File: src/rtl/mem_port_arbiter.sv
// Two-requester arbiter for the single port of the unified code/data memory.
// Grants are combinational; read data is routed back one cycle later to the issuer.
module mem_port_arbiter #(
  parameter int AW       = 32,
  parameter int FAIR     = 0,
  parameter int MAX_WAIT = 4
) (
  input  logic          clk,
  input  logic          rstn,
  input  logic          a_valid,
  input  logic          a_write,
  input  logic [3:0]    a_wmask,
  input  logic [31:0]   a_wdata,
  input  logic [AW-1:0] a_addr,
  output logic          a_ready,
  output logic          a_rvalid,
  output logic [31:0]   a_rdata,
  input  logic          b_valid,
  input  logic          b_write,
  input  logic [3:0]    b_wmask,
  input  logic [31:0]   b_wdata,
  input  logic [AW-1:0] b_addr,
  output logic          b_ready,
  output logic          b_rvalid,
  output logic [31:0]   b_rdata,
  output logic          mem_valid,
  output logic          mem_write,
  output logic [3:0]    mem_wmask,
  output logic [31:0]   mem_wdata,
  output logic [AW-1:0] mem_addr,
  input  logic [31:0]   mem_rdata
);

  localparam logic [7:0] MaxWait = 8'(MAX_WAIT);

  logic [7:0] starve_q, starve_d;
  logic       last_b_q, last_b_d;
  logic       rpend_q, rpend_d;
  logic       rsel_q, rsel_d;
  logic       b_wins_tie, grant_a, grant_b;

  // rstn gates the grants so nothing reaches memory while reset is held.
  always_comb begin
    b_wins_tie = (FAIR != 0) ? !last_b_q : (starve_q == MaxWait);
    grant_b    = rstn & b_valid & (!a_valid | b_wins_tie);
    grant_a    = rstn & a_valid & !grant_b;
  end

  assign a_ready   = grant_a;
  assign b_ready   = grant_b;
  assign mem_valid = grant_a | grant_b;

  always_comb begin
    mem_write = 1'b0;
    mem_wmask = 4'h0;
    mem_wdata = 32'h0;
    mem_addr  = '0;
    if (grant_a) begin
      mem_write = a_write;
      mem_wmask = a_wmask;
      mem_wdata = a_wdata;
      mem_addr  = a_addr;
    end else if (grant_b) begin
      mem_write = b_write;
      mem_wmask = b_wmask;
      mem_wdata = b_wdata;
      mem_addr  = b_addr;
    end
  end

  always_comb begin
    starve_d = 8'd0;
    if (b_valid && !grant_b) begin
      starve_d = (starve_q == MaxWait) ? starve_q : starve_q + 8'd1;
    end

    last_b_d = last_b_q;
    if (grant_a) begin
      last_b_d = 1'b0;
    end else if (grant_b) begin
      last_b_d = 1'b1;
    end

    rpend_d = (grant_a & !a_write) | (grant_b & !b_write);
    rsel_d  = rpend_d ? grant_b : rsel_q;
  end

  always_ff @(posedge clk or negedge rstn) begin
    if (!rstn) begin
      starve_q <= 8'd0;
      last_b_q <= 1'b1;
      rpend_q  <= 1'b0;
      rsel_q   <= 1'b0;
    end else begin
      starve_q <= starve_d;
      last_b_q <= last_b_d;
      rpend_q  <= rpend_d;
      rsel_q   <= rsel_d;
    end
  end

  assign a_rvalid = rpend_q & !rsel_q;
  assign b_rvalid = rpend_q & rsel_q;
  assign a_rdata  = mem_rdata;
  assign b_rdata  = mem_rdata;

endmodule

File: config.mk
export PLATFORM = ihp-sg13g2
export DESIGN_NAME = mem_port_arbiter
export DESIGN_NICKNAME = d
export VERILOG_FILES = /design/src/rtl/mem_port_arbiter.sv
export SDC_FILE = /design/constraint.sdc
export NUM_CORES = 1
export LEC_CHECK = 0
export BUFFER_PORTS_ARGS = -buffer_cell sg13g2_buf_2
export CORE_AREA = 20 20 175 101
export CTS_CLUSTER_SIZE = 6
export DETAILED_ROUTE_END_ITERATION = 6
export DIE_AREA = 0 0 195 121
export GPL_TIMING_DRIVEN = 1
export PLACE_DENSITY_LB_ADDON = 0.05
export SLEW_MARGIN = 20
export SYNTH_ARGS = -nofsm -noshare
export SYNTH_HDL_FRONTEND = slang
export SYNTH_SLANG_ARGS = --single-unit
File: constraint.sdc
create_clock -name clk -period 1 [get_ports clk]
set_input_delay 0.1 -clock clk [delete_from_list [all_inputs] [get_ports clk]]
set_output_delay 0.1 -clock clk [all_outputs]
set_load 0.03 [all_outputs]
==> results of run 1 <==
placed cells by master, fill, tap and decap left out:
cell type,instances
a21o_2,69
buf_2,152
a22oi_1,1
nand3b_1,1
nor2_1,3
buf_8,94
and4_2,1
and2_1,2
and4_1,1
nand4_1,1
nand2_1,4
buf_4,6
nor2_2,8
nor4_2,1
inv_1,73
xor2_1,5
nor2b_1,2
a21oi_2,1
nor3_2,10
a21oi_1,2
xnor2_1,2
buf_16,13
dfrbpq_1,8
nand3_1,3
nand2b_1,1
buf_1,27
nor3_1,61
a21o_1,1
dfrbpq_2,2
per-stage QoR:
step	util	area (um^2)	instances	TNS, ns
final	0.6438	7523	555	-20.77
after global routing	0.6438	7523	555	-27.33
after CTS	0.6284	7343	557	-23.79
after detailed placement	0.4893	5717	543	-14.52
after global placement	0.4887	5710	542	-11.72
after floorplan	-	3892	352	-3.124
worst max-delay path, delay by kind of cell (launching register included):
kind / cells / cell delay [ns]
buf+inv: 3 / 0.31
simple gates: 3 / 0.46
flops: 1 / 0.18
compound gates: 1 / 0.14
flip-flops by register name, summed over array words and instances (netlist names):
name	flops
starve_q	8
rpend_q	1
rsel_q	1
cells in the mapped netlist:
master | number | area share
and2_1 | 2 | 0.0048
nor2_1 | 11 | 0.021
xor2_1 | 5 | 0.019
nand2_1 | 4 | 0.0077
buf_8 | 1 | 0.0063
nand3b_1 | 1 | 0.0034
a21oi_1 | 2 | 0.0048
buf_2 | 8 | 0.019
nor3_1 | 71 | 0.17
nand3_1 | 3 | 0.0072
xnor2_1 | 2 | 0.0077
buf_1 | 73 | 0.14
and4_1 | 2 | 0.0077
nand2b_1 | 1 | 0.0024
a21oi_2 | 1 | 0.0039
nor2b_1 | 2 | 0.0048
nand4_1 | 1 | 0.0029
inv_1 | 73 | 0.11
nor4_2 | 1 | 0.0058
a21o_1 | 70 | 0.24
buf_16 | 7 | 0.084
dfrbpq_1 | 10 | 0.13
a22oi_1 | 1 | 0.0029
layer usage:
layer / part of all wire / global-route usage
Metal5: 0 / 0
Metal4: 0.050 / 0.009298
Metal3: 0.30 / 0.09588
Metal2: 0.65 / 0.2591
what timing repair did:
action                                  4_1_cts  5_1_grt
pin swaps                                     9       16
endpoints found under the setup margin       77       81
setup buffers                                13        2
resized for setup                           187       23
logic make-up after synthesis:
family | Yosys count | synth area share
DFF | 10 | 0.1301
xor gates and xnor gates | 7 | 0.02699
and+or+nand+nor | 99 | 0.2390
buffers and inverters | 162 | 0.3561
AOI/OAI and AO/OA | 74 | 0.2477
cell type report:
cell class	instances	area, um^2	area share
inverter	73	397.4	0.05282
multi-input combinational	180	2163	0.2875
sequential	10	493.5	0.06561
timing repair buffer	288	4391	0.5837
clock buffer	4	78.02	0.01037
final timing paths:
kind,start,end,slack [ns],cells past startpoint
hold / removal,a_write,rsel_q$_DFFE_PN0P_,0.18,3
max in group asynchronous,rstn,starve_q[1]$_DFFE_PN0P_,0.48,3
hold reg to reg,rsel_q$_DFFE_PN0P_,rsel_q$_DFFE_PN0P_,0.30,2
setup / recovery,starve_q[6]$_DFFE_PN0P_,mem_addr[19],-0.32,7
min in group asynchronous,rstn,rpend_q$_DFF_PN0_,0.29,2
setup reg to reg,starve_q[6]$_DFFE_PN0P_,starve_q[1]$_DFFE_PN0P_,-0.05,7
power by group:
group	internal, mW	switching (mW)	total [mW]
Combinational	0.734	0.489	1.22
Clock	0.232	0.105	0.338
Sequential	0.566	0.00643	0.572
==> results.md, run 1 <==
- Crit. End Element: primary output
- TritonCTS clock tree: built
- Routability-driven placement congestion ratio: approximately 0.57
- Post-synth net total: 526
- Critical Path AT: 1.22 ns
- Fill cells: slightly below 600
- Detailed-route via count: about 2800
- Max Clk Rate: 0.7596 GHz
- Metal4 wire len: a little under 800 um
- First-pass GRT wire length: between 20000 and 25000 um
- Core Region: 11680 um^2
- Seq/Total Area, Yosys: 0.1301
- Final ANT Viol Nets: 0
- Yosys Warn Count: 1
- Nets@finish: 730
- Number of hold buffers added after cts: 0
- Area Overhead vs Synth: 99.81%
- Clock slew at reported path FFs: 0.03 ns
- Maximum vdd drop: around 2300 uV
- Initial antenna violation count: 0
- All-layer global routing usage: 0.08462
- Worst Skew: 0.0006189 ns
- Tot Pwr: 2.133 mW
- N_taps: 0
- CP cell instances: nor4_2, and4_2, buf_8, buf_2, nor3_1, a21o_2, buf_8
- Initial core utilization: 0.3222
- Final Hold Fails: 0
- Overall routed net length: 15600 um
- Final setup fails: 79
- Post-route minimum period: 1.316 ns
- Die height: 121 um
- Dpl hpwl: 13090 um
- CP max-delay cell: and4_2
- Vias in the first global route: approximately 2900
- Status: finished with violations
- Drc violations: 0
- H-tree lvl count: 1
- Area of the mapped netlist: 3765 um^2
- Syn Area/Cell: 10.70 um^2
- Failing checks: setup timing
- Syn Inst Count: 352
- Vias/cell: 5.063
- Clock Latency Late Sink: 0.12 ns
- Clock root cell: buf_8
- Longest Clk Path Bufs: 2
- CTS Buf Count: 3
- Worst Path Class, Setup: register to primary output
- Pwr/cell area: 283.5 nW/um^2
- Die Width: 195 um
- Share of cells above drive strength 1: 0.6432
- Leakage: 370.3 nW
- Critical path startpoint category: register
- Hold WS: ~0.18 ns
- Worst slack at placement: -0.3587 ns
- Grt total ovfl: 0
- Final worst slack: -0.3165 ns
- Port Buffers: 215
- Ant. Diodes: 0
- I/O pin count: 312
- Required time worst endpoint: about 0.90 ns
- Routed len/inst: 28.10 um
- Fin crit share: 1.316
- Worst hold path class: primary input to register
- Max-fanout violation count: 0
- Post-synthesis cell type count: 23
- Metal3 wire length: 4713 um
- RSZ-0062 raised after global routing: true
- Crit-path max FO: 8
- Metal2 Wirelength: between 10000 and 15000 um
- Worst-margin pin slew: between 0.2 and 0.25 ns
- Yosys reg bits: 10
- TritonRoute pass-1 iters: 4
- Relative slew slack: 0.9104
- Die area: between 20000 and 25000 um^2
- Drt initial violations: 118
- MaxCap Viol Count: 0
- Pin count of the biggest net entering global routing: 9
- Slowest Stage Delay on Critical Path: 0.26 ns
- CP most frequent cell: buf_8
- Clk sinks: 10
- Fin. max-slew vios: 0
- Cell row count: 20
(Power assumes the default switching activity.)
==> run 2: changes to the inputs <==
Settings changed: SKIP_CTS_REPAIR_TIMING set to 1.
==> results.md, run 2 (synthesized netlist as in run 1, its figures left out) <==
- Final worst slack: -0.3259 ns (-0.009394 ns)
- Post-route minimum period: 1.326 ns (+0.009394 ns)
- Failing checks: setup timing
- Crit. End Element: primary output
- Die height: 121 um (unchanged)
- Initial core utilization: 0.3222 (unchanged)
- Worst hold path class: primary input to register
- Nets@finish: 726 (-0.55%)
- Max Clk Rate: 0.7542 GHz (-0.71%)
- Register with the most flip-flops: starve_q
- Maximum vdd drop: 2206 uV (-3.0%)
- Worst Path Class, Setup: register to primary output
- Fill cells: 607 (+3.1%)
- Largest register FFs: 8 (unchanged)
- Critical path startpoint category: register
- Die area: 23600 um^2 (unchanged)
- I/O pin count: 312 (unchanged)
- Required time worst endpoint: 0.90 ns (about the same)
- DP Area: 5717 um^2 (unchanged)
- TritonCTS clock tree: built
- Routability-driven placement congestion ratio: 0.5684 (unchanged)
- Crit-path max FO: 8 (unchanged)
- Share of cells above drive strength 1: 0.6461 (+0.002855)
- CTS Buf Count: 3 (unchanged)
- Non-filler instance count after layout: 551 (-0.72%)
- Initial antenna violation count: 0 (unchanged)
- Ant. Diodes: 0 (unchanged)
- Commonest non-fill, non-tap cell in the layout: buf_2
- Worst slack at placement: -0.3587 ns (unchanged)
- Placed cells: 543 (unchanged)
- Detailed-route via count: 2795 (-0.53%)
- Fin. max-slew vios: 0 (unchanged)
- First-pass GRT wire length: 20350 um (-8.2%)
- Port Buffers: 215 (unchanged)
- Final Hold Fails: 0 (unchanged)
- All-layer global routing usage: 0.07755 (-0.007073)
- Tot Pwr: 2.115 mW (-0.84%)
- Worst-margin pin slew: 0.2249 ns (+0.0002925 ns)
- Relative slew slack: 0.9103 (about the same)
- GRT busiest layer: Metal2
- Footprint of the multi-input gates: 2177 um^2 (+0.67%)
- TritonRoute pass-1 iters: 4 (unchanged)
- Final setup fails: 78 (-1.3%)
- Final ANT Viol Nets: 0 (unchanged)
- Metal3 Use GR: 0.09054 (-0.005334)
- Area Overhead vs Synth: 96.39%
- Clock slew at reported path FFs: 0.03 ns (about the same)
- Vias in the first global route: 2696 (-6.0%)
- Die Width: 195 um (unchanged)
- Fin crit share: 1.326 (+0.009394)
- Critical Path AT: 1.23 ns (about the same)
- Clock root cell: buf_8
- Most frequent cells in the layout: buf_2 (155), buf_8 (89), inv_1 (73)
- MaxCap Viol Count: 0 (unchanged)
- Setup TNS: -21.36 ns (-0.5904 ns)
- Routed len/inst: 28.23 um (+0.45%)
- Post-layout instance area: 7394 um^2 (-1.7%)
- Pwr/cell area: 286.0 nW/um^2 (+0.89%)
- Vias/cell: 5.073 (+0.19%)
- Drt initial violations: 112 (-5.1%)
- Worst Skew: 0.0003737 ns (-0.0002452 ns)
- RSZ-0062 raised after global routing: true
- Dpl hpwl: 13090 um (unchanged)
- Overall routed net length: 15550 um (-0.27%)
- Status: finished with violations
- Core Region: 11680 um^2 (unchanged)
- Leakage: 371.5 nW (+0.33%)
- Grt total ovfl: 0 (unchanged)
- Max-fanout violation count: 0 (unchanged)
- Hold Crit Depth: 3 (unchanged)
- N_taps: 0 (unchanged)
- Depth of the most critical reg-to-reg path: 7 (unchanged)
- Cell row count: 20 (unchanged)
- Longest Clk Path Bufs: 2 (unchanged)
- Clk sinks: 10 (unchanged)
- GRT Metal2 Usage: 0.2330 (-0.02611)
- Largest regs: starve_q x8, rpend_q x1, rsel_q x1
- Drc violations: 0 (unchanged)
- Clock Latency Late Sink: 0.12 ns (about the same)
- Register area: 493.5 um^2 (unchanged)
- Pin count of the biggest net entering global routing: 9 (unchanged)
- GR Util Metal4: 0.009298 (unchanged)
- H-tree lvl count: 1 (unchanged)
-- run 2: changes by cell type in the layout (fill, tap and decap cells not counted), sizes merged --
| cell | previous run | this run |
|---|---|---|
| buf | 292 | 288 |
-- run 2: worst paths after layout --
check	start	end	slack (ns)
hold reg to reg	rsel_q$_DFFE_PN0P_	rsel_q$_DFFE_PN0P_	0.31
setup reg to reg	starve_q[0]$_DFFE_PN0P_	starve_q[1]$_DFFE_PN0P_	-0.05
max in group asynchronous	rstn	starve_q[1]$_DFFE_PN0P_	0.48
min in group asynchronous	rstn	rpend_q$_DFF_PN0_	0.28
setup / recovery	starve_q[0]$_DFFE_PN0P_	mem_addr[12]	-0.33
hold / removal	a_write	rsel_q$_DFFE_PN0P_	0.18
-- run 2: layer usage --
layer / wire (um) / vias up
Metal1: - / 1469
Metal2: 10160 / 1212
Metal3: 4669 / 114
Metal4: 725 / 0
Metal5: 0 / -
-- run 2: where the power goes --
part	internal, mW	total [mW]	switching [mW]
sequential	0.566	0.572	0.00668
combinational	0.718	1.20	0.485
clock	0.232	0.340	0.108
total	1.52	2.11	0.599
-- run 2: per-stage QoR --
stage            util  hold slack, ns
6_report       0.6328          0.1801
5_1_grt        0.6328          0.1955
4_1_cts        0.4960          0.1799
3_5_place_dp   0.4893          0.2002
3_3_place_gp   0.4887          0.2002
2_1_floorplan       -          0.1970
-- run 2: final cells by class --
cell class | instances | area share
Clock buffer | 4 | 0.01055
Inverter | 73 | 0.05374
Multi-Input combinational cell | 180 | 0.2945
Sequential cell | 10 | 0.06675
Timing Repair Buffer | 284 | 0.5745
-- run 2: critical path: stages (launching register included) --
cell and delay, ns:
dfrbpq_2 0.18, nor4_2 0.16, nand3_1 0.15, a21oi_2 0.13
buf_2 0.11, buf_8 0.09, buf_8 0.08, a21o_2 0.11
buf_8 0.08
==> run 3: changes to the inputs <==
Settings changed: CORE_AREA 20 20 175 101 to 20 20 162 109, DIE_AREA 0 0 195 121 to 0 0 182 129.
==> results.md, run 3 (synthesized netlist as in run 1, its figures left out) <==
- Nets@finish: 723 (-0.41%)
- Crit-path max FO: 7 (-1)
- Required time worst endpoint: 0.90 ns (about the same)
- Die Width: 182 um (-6.7%)
- Detailed-route via count: 2809 (+0.50%)
- Initial antenna violation count: 0 (unchanged)
- TritonRoute pass-1 iters: 4 (unchanged)
- All-layer global routing usage: 0.07787 (+0.0003166)
- Hold WS: 0.1800 ns (-0.00005900 ns)
- Final Hold Fails: 0 (unchanged)
- Share of cells above drive strength 1: 0.6058 (-0.04026)
- Failing checks: setup timing
- N_taps: 0 (unchanged)
- CP cell instances: nor4_2, and4_2, buf_8, buf_4, nor3_1, a21o_2, buf_8
- Final ANT Viol Nets: 0 (unchanged)
- Metal2 Wirelength: 7970 um (-22%)
- Vias in the first global route: 2697 (+0.037%)
- Most frequent cells in the layout: buf_2 (156), buf_8 (88), inv_1 (73)
- Clock root cell: buf_8
- TritonCTS clock tree: built
- Cell row count: 22 (+10%)
- Largest register FFs: 8 (unchanged)
- Clock slew at reported path FFs: 0.03 ns (about the same)
- Vias/cell: 5.126 (+1.1%)
- Metal4 wire len: 484 um (-33%)
- Register with the most flip-flops: starve_q
- Overall routed net length: 15910 um (+2.3%)
- Fin crit share: 1.334 (+0.007960)
- DP Area: 5634 um^2 (-1.5%)
- MaxCap Viol Count: 0 (unchanged)
- Die height: 129 um (+6.6%)
- CP most frequent cell: buf_8
- Ant. Diodes: 0 (unchanged)
- Leakage: 389.0 nW (+4.7%)
- Largest regs: starve_q x8, rpend_q x1, rsel_q x1
- Maximum vdd drop: 5422 uV (+150%)
- Relative slew slack: 0.8974 (-0.01290)
- Crit path buf inv count: 3 (-1)
- Worst hold path class: primary input to register
- First-pass GRT wire length: 20240 um (-0.53%)
- Longest Clk Path Bufs: 2 (unchanged)
- Max-fanout violation count: 0 (unchanged)
- Dpl hpwl: 13050 um (-0.31%)
- Fill cells: 636 (+4.8%)
- Area Overhead vs Synth: 87.37%
- H-tree lvl count: 1 (unchanged)
- Finished Core Util: 0.5991 (-0.03369)
- Drc violations: 0 (unchanged)
- CP max-delay cell: and4_2
- Worst-margin pin slew: 0.2572 ns (+0.03234 ns)
- Core Region: 11780 um^2 (+0.78%)
- Fin. max-slew vios: 0 (unchanged)
- Worst slack at placement: -0.2408 ns (+0.1179 ns)
- Critical path startpoint category: register
- Commonest non-fill, non-tap cell in the layout: buf_2
- Routability-driven placement congestion ratio: 0.6260 (+10%)
- Pwr/cell area: 295.7 nW/um^2 (+3.4%)
- Clock Latency Late Sink: 0.12 ns (about the same)
- Worst Path Class, Setup: register to primary output
- I/O pin count: 312 (unchanged)
- Critical Path AT: 1.23 ns (about the same)
- Status: finished with violations
- CTS Buf Count: 3 (unchanged)
- Pin count of the biggest net entering global routing: 9 (unchanged)
- Slowest Stage Delay on Critical Path: 0.26 ns (+0.08 ns)
- Clk sinks: 10 (unchanged)
- Worst Skew: 0.0005470 ns (+0.0001733 ns)
- Port Buffers: 215 (unchanged)
- Routed len/inst: 29.03 um (+2.8%)
- RSZ-0062 raised after global routing: true
- Initial core utilization: 0.3197 (-0.002482)
- Post-layout instance area: 7054 um^2 (-4.6%)
- Grt total ovfl: 0 (unchanged)
- Post-route minimum period: 1.334 ns (+0.007960 ns)
- Max Clk Rate: 0.7497 GHz (-0.60%)
- Worst path top cell family by delay: simple AND/OR/NAND/NOR gates
- Drt initial violations: 116 (+3.6%)
- Crit. End Element: primary output
- Final worst slack: -0.3338 ns (-0.007960 ns)
- Die area: 23480 um^2 (-0.50%)
- Setup TNS: -21.88 ns (-0.5246 ns)
- Metal3 wire length: 7455 um (+60%)
- Final setup fails: 76 (-2.6%)
-- run 3: cell types whose count changed in the layout (fill, tap and decap cells not counted) --
cell    previous run  this run
nor3_1            59        71
nor3_2            12         0
nor2_1             3        10
nor2_2             8         1
buf_16            12         7
buf_1             26        28
buf_2            155       156
buf_8             89        88
-- run 3: final cells by class --
class | instances | area [um^2] | share of cell area
Timing Repair Buffer | 281 | 4021 | 0.5700
Sequential cell | 10 | 493.5 | 0.06996
Multi-Input combinational cell | 180 | 2065 | 0.2927
Inverter | 73 | 397.4 | 0.05633
Clock buffer | 4 | 78.02 | 0.01106
-- run 3: worst paths after layout --
check	startpoint	end	slack (ns)	cells past startpoint
worst min register to register	rsel_q$_DFFE_PN0P_	rsel_q$_DFFE_PN0P_	0.30	2
worst max register to register	starve_q[0]$_DFFE_PN0P_	starve_q[2]$_DFFE_PN0P_	-0.03	6
worst max-delay path	starve_q[0]$_DFFE_PN0P_	mem_wdata[16]	-0.33	7
worst min-delay path	a_write	rsel_q$_DFFE_PN0P_	0.18	3
max in group asynchronous	rstn	starve_q[2]$_DFFE_PN0P_	0.33	3
min in group asynchronous	rstn	rsel_q$_DFFE_PN0P_	0.34	2
-- run 3: tightest hold or removal path, cell delays in order --
cell and delay, ns:
buf_2 0.06, nor3_1 0.05, a21oi_1 0.04
-- run 3: metrics by stage --
step                      cells  power, mW
final                       548      2.086
after global routing        548      2.169
after CTS                   541      1.775
after detailed placement    537      1.430
after global placement      537      1.423
after floorplan             352      1.223
-- run 3: metal layers --
metal   track usage  vias up  part of all wire
Metal2       0.1759     1257              0.50
Metal1            -     1463                 -
Metal4     0.005019        0             0.030
Metal5            0        -                 0
Metal3       0.1364       89              0.47
-- run 3: power by group --
part / internal, mW / switching, mW / total [mW]
combinational: 0.685 / 0.485 / 1.17
sequential: 0.565 / 0.00651 / 0.572
clock: 0.232 / 0.111 / 0.343
total: 1.48 / 0.603 / 2.09
